[src/rtl/matcalc_pkg.sv]
// Shared defaults and state encoding for the matrix add/subtract front end.
// Pure declarations; no logic.
package matcalc_pkg;

  localparam int DEF_ELEM_W = 4;
  localparam int DEF_N_ELEM = 16;
  localparam int DEF_WD_MAX = 15;

  typedef enum logic [2:0] {
    ST_IDLE,
    ST_LOAD_A,
    ST_LOAD_B,
    ST_CLEAR,
    ST_LAUNCH,
    ST_WAIT,
    ST_DONE
  } loader_state_t;

endpackage

[src/rtl/mat_entry_counter.sv]
// Up-counter with enable, priority clear and wrap flag.
// Wrap is asserted combinationally on the enabled cycle where cnt equals MAX.
module mat_entry_counter
  import matcalc_pkg::*;
#(
  parameter int W   = 4,
  parameter int MAX = 15
) (
  input  logic         clk,
  input  logic         rst_n,
  input  logic         en,
  input  logic         clr,
  output logic [W-1:0] cnt,
  output logic         wrap
);

  localparam logic [W-1:0] MAX_V = W'(MAX);

  assign wrap = en & (cnt == MAX_V);

  always_ff @(posedge clk or negedge rst_n) begin
    if (!rst_n) begin
      cnt <= '0;
    end else if (clr) begin
      cnt <= '0;
    end else if (en) begin
      cnt <= wrap ? '0 : cnt + 1'b1;
    end
  end

endmodule

[src/rtl/mat_input_loader.sv]
// Loads operands A then B over valid/ready, pulses path_rst then add_en, waits for finish.
// in_ready is the only combinational output; abort drops in_ready in the same cycle.
module mat_input_loader
  import matcalc_pkg::*;
#(
  parameter int ELEM_W = DEF_ELEM_W,
  parameter int N_ELEM = DEF_N_ELEM,
  parameter int WD_MAX = DEF_WD_MAX
) (
  input  logic                     clk,
  input  logic                     rst_n,
  input  logic                     start,
  input  logic                     abort,
  input  logic                     op_sub,
  input  logic                     in_valid,
  input  logic [ELEM_W-1:0]        in_data,
  output logic                     in_ready,
  output logic [ELEM_W*N_ELEM-1:0] mat_A,
  output logic [ELEM_W*N_ELEM-1:0] mat_B,
  output logic                     sign,
  output logic                     path_rst,
  output logic                     add_en,
  input  logic                     finish,
  output logic                     busy,
  output logic                     done,
  output logic                     err
);

  localparam int CNT_W = 4;

  loader_state_t    state;
  logic [CNT_W-1:0] idx;
  logic             idx_wrap;
  logic [CNT_W-1:0] wd_cnt;
  logic             wd_wrap;
  logic             in_load;
  logic             start_ok;
  logic             beat;
  logic             wd_en;
  logic             wd_clr;

  assign in_load  = (state == ST_LOAD_A) || (state == ST_LOAD_B);
  assign in_ready = in_load & ~abort;
  assign beat     = in_valid & in_ready;
  assign start_ok = start & ((state == ST_IDLE) || (state == ST_DONE));
  assign wd_clr   = (state == ST_LAUNCH);
  assign wd_en    = (state == ST_WAIT) & ~finish;

  mat_entry_counter #(
    .W   (CNT_W),
    .MAX (N_ELEM - 1)
  ) u_idx (
    .clk   (clk),
    .rst_n (rst_n),
    .en    (beat),
    .clr   (start_ok),
    .cnt   (idx),
    .wrap  (idx_wrap)
  );

  // Wraps one short of WD_MAX so the expiring WAIT cycle is the one where the count reaches WD_MAX.
  mat_entry_counter #(
    .W   (CNT_W),
    .MAX (WD_MAX - 1)
  ) u_wd (
    .clk   (clk),
    .rst_n (rst_n),
    .en    (wd_en),
    .clr   (wd_clr),
    .cnt   (wd_cnt),
    .wrap  (wd_wrap)
  );

  always_ff @(posedge clk or negedge rst_n) begin
    if (!rst_n) begin
      state    <= ST_IDLE;
      mat_A    <= '0;
      mat_B    <= '0;
      sign     <= 1'b0;
      path_rst <= 1'b0;
      add_en   <= 1'b0;
      busy     <= 1'b0;
      done     <= 1'b0;
      err      <= 1'b0;
    end else begin
      path_rst <= 1'b0;
      add_en   <= 1'b0;
      case (state)
        ST_IDLE, ST_DONE: begin
          if (start) begin
            state <= ST_LOAD_A;
            sign  <= op_sub;
            busy  <= 1'b1;
            done  <= 1'b0;
            err   <= 1'b0;
          end
        end
        ST_LOAD_A: begin
          if (abort) begin
            state <= ST_IDLE;
            busy  <= 1'b0;
          end else if (beat) begin
            // Entry 0 lands in the MSB nibble so the add path sees row-major order.
            for (int i = 0; i < N_ELEM; i++) begin
              if (idx == CNT_W'(i)) mat_A[(N_ELEM-1-i)*ELEM_W +: ELEM_W] <= in_data;
            end
            if (idx_wrap) state <= ST_LOAD_B;
          end
        end
        ST_LOAD_B: begin
          if (abort) begin
            state <= ST_IDLE;
            busy  <= 1'b0;
          end else if (beat) begin
            for (int i = 0; i < N_ELEM; i++) begin
              if (idx == CNT_W'(i)) mat_B[(N_ELEM-1-i)*ELEM_W +: ELEM_W] <= in_data;
            end
            if (idx_wrap) begin
              state    <= ST_CLEAR;
              path_rst <= 1'b1;
            end
          end
        end
        ST_CLEAR: begin
          state  <= ST_LAUNCH;
          add_en <= 1'b1;
        end
        ST_LAUNCH: begin
          state <= ST_WAIT;
        end
        ST_WAIT: begin
          if (finish) begin
            state <= ST_DONE;
            busy  <= 1'b0;
            done  <= 1'b1;
          end else if (wd_wrap) begin
            state <= ST_DONE;
            busy  <= 1'b0;
            done  <= 1'b1;
            err   <= 1'b1;
          end
        end
        default: begin
          state <= ST_IDLE;
          busy  <= 1'b0;
        end
      endcase
    end
  end

endmodule

[config.mk]
export PLATFORM = asap7
export DESIGN_NAME = mat_input_loader
export DESIGN_NICKNAME = d
export VERILOG_FILES = /design/src/rtl/matcalc_pkg.sv /design/src/rtl/mat_entry_counter.sv /design/src/rtl/mat_input_loader.sv
export SDC_FILE = /design/constraint.sdc
export NUM_CORES = 1
export LEC_CHECK = 0
export ABC_AREA = 1
export BUFFER_PORTS_ARGS = -buffer_cell BUFx2_ASAP7_75t_R
export CAP_MARGIN = 20
export CORE_AREA = 1 1 17.5 17.7
export CORNER = TC
export CTS_CLUSTER_DIAMETER = 5
export DETAILED_ROUTE_END_ITERATION = 7
export DIE_AREA = 0 0 18.5 18.7
export PLACE_DENSITY_LB_ADDON = 0.15
export SLEW_MARGIN = 10
export SYNTH_ARGS = -nofsm -noshare
export SYNTH_HDL_FRONTEND = slang
export SYNTH_SLANG_ARGS = --single-unit
[constraint.sdc]
# times in ps, capacitances in fF
create_clock -name clk -period 370 [get_ports clk]
set_clock_uncertainty 20 [all_clocks]
set_input_delay 74 -clock clk [delete_from_list [all_inputs] [get_ports clk]]
set_output_delay 74 -clock clk [all_outputs]
set_load 3 [all_outputs]
==> results of run 1 <==
==> registers in the layout, summed over array words and instances, names as in the netlist <==
name,flops
mat_A,64
mat_B,64
u_idx.cnt,4
u_wd.cnt,4
state,3
add_en,1
busy,1
done,1
err,1
path_rst,1
sign,1
==> cell type report <==
type,count,area (µm²),share of cell area (%)
Timing Repair Buffer,175,13.98,9.620
Tap cell,122,3.558,2.448
Multi-Input combinational cell,449,52.90,36.39
Inverter,175,8.209,5.648
Sequential cell,145,54.97,37.82
Tie cell,145,6.342,4.364
Clock inverter,13,1.881,1.294
Clock buffer,19,3.514,2.417
==> timing repair <==
action / CTS / global route
hold endpoints to repair: 38 / 0
setup buffers: 4 / 0
gates resized for setup: 0 / 0
hold buffers: 4 / 0
setup endpoints to repair: 1 / 0
==> per-stage QoR <==
stage,hold WS [ps],std cells,util [%],area (µm²)
after global routing,1.700,1243,53.58,145.3
final,5.061,1243,53.58,145.3
after global placement,36.73,1203,51.36,139.3
after CTS,2.807,1243,53.58,145.3
after floorplan,32.84,967,-,128.8
after detailed placement,37.47,1203,51.36,139.3
==> Yosys cell counts (all sizes together) <==
cell type	instances	share of area, %
OAI21	183	17
INV	175	6.7
DFFASRHQN	145	45
NAND2	112	8.4
NAND3	89	12
BUF	53	5.2
NOR2	20	1.6
AND2	10	0.90
AND3	9	0.64
AOI21	7	0.67
AO21	4	0.29
NOR3	3	0.39
OA21	3	0.25
OR3	2	0.14
XOR2	2	0.26
AND5	1	0.095
AO32	1	0.095
OAI22	1	0.12
OR4	1	0.095
OR5	1	0.095
TIEHI	1	0.036
==> worst paths after layout <==
| kind | from | to | slack, ps | depth (start not counted) |
|---|---|---|---|---|
| setup / recovery | state[0] | in_ready | 20 | 4 |
| max in group asynchronous | rst_n | state[1] | 209 | 4 |
| min in group asynchronous | rst_n | mat_A[15] | 16 | 3 |
| setup reg to reg | state[1] | mat_A[29] | 33 | 7 |
| hold / removal | finish | err | 5 | 3 |
| hold reg to reg | busy | busy | 37 | 1 |
==> power breakdown <==
part / internal, µW / total, µW / leakage [µW] / switching (µW)
sequential: 366 / 398 / 0.0209 / 31.7
combinational: 146 / 466 / 0.0796 / 320
clock: 213 / 421 / 0.00669 / 207
==> kinds of logic (layout without fill, tap and decap cells) <==
| family | after synthesis | in the layout | synth area share, % |
|---|---|---|---|
| AO/OA/AOI/OAI | 199 | 199 | 18.83 |
| AND/OR/NAND/NOR | 248 | 248 | 24.07 |
| buffers and inverters | 228 | 382 | 11.95 |
| flip-flops | 145 | 145 | 44.85 |
| other | 1 | 145 | 0.03569 |
| XOR/XNOR | 2 | 2 | 0.2617 |
==> metal layers <==
layer,vias up,track usage (%)
M7,-,0
M3,392,18.38
M4,99,2.182
M1,2988,-
M6,0,0
M2,4697,21.99
M5,0,2.311
==> critical path, stage by stage, from the launching register on <==
cell,delay (ps)
DFFASRHQNx1,75
BUFx3,36
NAND3x1,19
AOI21x1,15
BUFx2,27
==> results.yml, run 1 <==
status:
  status: "finished, final reports clean"
setup_path:
  path_class: "register to output pin"
  critPathMaxFanout: 6
  crit_required_ps: 276
  endpoint_kind: "output pin"
  crit_arrival_ps: 256
  cp-start-kind: "register"
clocking:
  cts_sinks: 145
  cts-root-buf: "BUFx4"
  htree_levels: 4
  clk_latency_ps: 84
  cts_buffer_depth: 2
  clkTransAtPathRegs_ps: 17
  numCtsBuffers: 17
  cts_tree: "done"
cells_and_area:
  drive_gt1_share_pct: 23.02
  syn2layout_area_growth_pct: 18.61
  fill_cells: 1525
  layout_common_cells: "OAI21x1, INVx1, BUFx2"
  mostFrequentLayoutCell: "OAI21x1"
  fin_nets: 1119
  antenna_cells: 0
die:
  io_pins: 146
  initial_utilization_pct: 45.18
  rows: 61
  core_region_area_um2: 271.3
  dieArea_um2: 346.0
  die_w_um: 18.50
  dieHeight_um: 18.70
yosys:
  ys_ff_latch: 145
  synth_warnings: 1
  ys_seq_area_share_pct: 44.85
  synth_area_um2: 122.5
  avgSynthCellArea_um2: 0.1489
  synth_cell_types: 32
  synth_cells: 823
placed_design:
  gp_congestion: 0.5438
  port_buffers: 145
  place_ws_ps: 33.20
  hpwl_um: 1830
drt:
  wl_m4_um: 175
  dr.pass1.iters: 4
  wl_um: 2577
  vias: 8176
  drc_errors: 0
  m2_length_um: 1038
  routed-wl-m3_um: 1285
  top_layer_used: "M5"
  viasPerCell: 6.578
  initialDrtViolationCount: 105
  ant_nets: 0
  wl_per_cell_um: 2.073
timing:
  fmax_mhz: 2855
  fin_crit_sh_pct: 94.68
  relSlewSlack_pct: 47.41
  fin_setup_tns_ps: 0
  fin_ws_ps: 19.69
  setup_viol: 0
  worst_pin_slew_ps: 168.3
  final_hold_viol_count: 0
  rsz0062_at_grt: "no"
  period_minus_slack_ps: 350.3
  slew_violations: 0
power_and_ir_drop:
  report.power.total_uw: 1285
  power_density_nw_per_um2: 8841
  power.leakage_uw: 0.1072
  peakVddDrop_v: 0.003027
global_route:
  overflow: 0
  grt_max_degree: 66
  grt_usage_pct: 9.156
  grt_pass1_wl_um: 4014
  grt_pass1_vias: 7321
flow_run:
  max_cap_violations: 0
hold_path:
  min-delay-path-class: "primary input to register"
No activity file was read; power rests on OpenSTA's default activity.
==> inputs of run 2 (changes only) <==
==> constraint.sdc (replaced) <==
# times in ps, capacitances in fF
create_clock -name clk -period 340 [get_ports clk]
set_clock_uncertainty 20 [all_clocks]
set_input_delay 51 -clock clk [delete_from_list [all_inputs] [get_ports clk]]
set_output_delay 51 -clock clk [all_outputs]
set_load 3 [all_outputs]
==> run 2 against run 1 <==
Critical path depth did not move. Power rose by 11%. Wire length fell by 0.19%. Clock-buffer cell count rose by 3. Worst hold slack got worse by 1.9 ps. Worst setup slack got worse by 6.8 ps. Clock power rose by 15%. Via count rose by 0.13%. Final area rose by 0.41%. Sequential power rose by 8.3%. Critical path type unchanged. Largest power group unchanged.
==> results.yml, run 2 (synthesis gave the netlist of run 1 again) <==
status:
  status: "finished, final reports clean"
cells_and_area:
  antenna_cells: 0
  mostFrequentLayoutCell: "OAI21x1"
  utilization_pct: 53.80
  syn2layout_area_growth_pct: 19.10
  fill_cells: 1519
  drive_gt1_share_pct: 23.90
  reg_top3: "mat_A x64, mat_B x64"
  layout_common_cells: "OAI21x1, BUFx2, INVx1"
  fin_nets: 1133
die:
  dieHeight_um: 18.70
  core_region_area_um2: 271.3
  dieArea_um2: 346.0
  initial_utilization_pct: 45.18
  io_pins: 146
  die_w_um: 18.50
  rows: 61
clocking:
  clk_latency_ps: 85
  htree_levels: 4
  numCtsBuffers: 17
  cts_buffer_depth: 2
  cts_sinks: 145
  cts_resized: 0
  clkTransAtPathRegs_ps: 15
  cts-root-buf: "BUFx4"
  cts_tree: "done"
power_and_ir_drop:
  power_density_nw_per_um2: 9763
  peakVddDrop_v: 0.003762
  power.leakage_uw: 0.1084
setup_path:
  crit_chain: "BUFx3 -> NAND3x1 -> AOI21x1 -> BUFx2"
  crit_required_ps: 269
  slowest_delay_ps: 76
  crit_buf_inv: 2
  critPathMaxFanout: 6
  cp-start-kind: "register"
  crit_arrival_ps: 256
  path_delay_family: "flip-flops"
  crit_path_top_delay_cell: "DFFASRHQNx1"
  path_class: "register to output pin"
  endpoint_kind: "output pin"
drt:
  wl_m4_um: 197
  initialDrtViolationCount: 149
  wl_per_cell_um: 2.048
  wl_um: 2572
  ant_nets: 0
  drc_errors: 0
  dr.pass1.iters: 3
  vias: 8187
  routed-wl-m3_um: 1259
  m2_length_um: 1038
  viasPerCell: 6.518
timing:
  period_minus_slack_ps: 327.1
  relSlewSlack_pct: 31.14
  slew_violations: 0
  worst_pin_slew_ps: 220.3
  fin_crit_sh_pct: 96.21
  final_hold_viol_count: 0
  fin_setup_tns_ps: 0
  rsz0062_at_grt: "no"
  fmax_mhz: 3057
  setup_viol: 0
hold_path:
  min-delay-path-class: "primary input to register"
global_route:
  grt_pass1_vias: 7480
  grt_usage_pct: 9.090
  grt_max_degree: 104
  overflow: 0
  grt_pass1_wl_um: 3995
placed_design:
  hpwl_um: 1814
  port_buffers: 145
  gp_congestion: 0.5299
flow_run:
  max_cap_violations: 0
-- run 2: changes by cell type in the layout (fill, tap and decap cells not counted), sizes merged --
cell / change
BUF: +17
CKINVDC: -2
INV: -2
-- run 2: stage by stage --
step	power [µW]	hold WS, ps	setup WS (ps)	std cells	area [µm²]
after detailed placement	938.2	36.98	25.23	1209	139.4
after floorplan	863.1	9.837	56.08	967	128.8
final	1425	3.117	12.89	1256	145.9
after global placement	937.4	37.79	29.82	1209	139.4
after global routing	1473	1.843	2.953	1256	145.9
after CTS	1433	0.6298	11.71	1256	145.9
-- run 2: what timing repair did --
| action | in CTS | in global routing |
|---|---|---|
| endpoints found under the setup margin | 1 | 0 |
| setup buffers | 3 | 0 |
| hold endpoints to repair | 152 | 0 |
| hold buffers | 13 | 0 |
-- run 2: path summary, 6_finish.rpt --
| path | startpoint | end | slack (ps) | depth (start not counted) |
|---|---|---|---|---|
| setup / recovery | state[0] | in_ready | 13 | 4 |
| hold / removal | in_valid | u_idx.cnt[1] | 3 | 5 |
| setup reg to reg | state[1] | mat_A[46] | 15 | 7 |
| hold reg to reg | busy | busy | 37 | 1 |
| max in group asynchronous | rst_n | mat_A[40] | 203 | 5 |
| min in group asynchronous | rst_n | mat_A[13] | 7 | 4 |
-- run 2: layer usage --
metal	vias to the layer above	share of wire [%]	global-route usage, %
M1	3015	-	-
M2	4677	40	21.81
M3	398	49	18.15
M4	97	7.7	2.542
M5	0	3.0	2.051
M6	0	0	0
M7	-	0	0
-- run 2: power breakdown --
group / leakage (µW) / switching (µW) / internal, µW / total (µW)
Combinational: 0.0802 / 349 / 159 / 508
Sequential: 0.0209 / 32.7 / 399 / 431
Clock: 0.00734 / 214 / 271 / 485
Total: 0.108 / 596 / 829 / 1420
-- run 2: worst min-delay path: cells and delay by family --
kind	cells	cell delay [ps]
AOI/OAI and AO/OA	1	14
buffers and inverters	2	34
and+or+nand+nor	2	21
-- run 2: cell type report --
class	count	area, µm²	share of cell area [%]
repair buffers	189	14.67	10.05
multi-input cells	449	52.90	36.24
well taps	122	3.558	2.438
clock buffers	22	4.257	2.917
clock inverters	9	1.050	0.7193
tie cells	145	6.342	4.346
inverters	175	8.209	5.624
flip-flops and latches	145	54.97	37.66
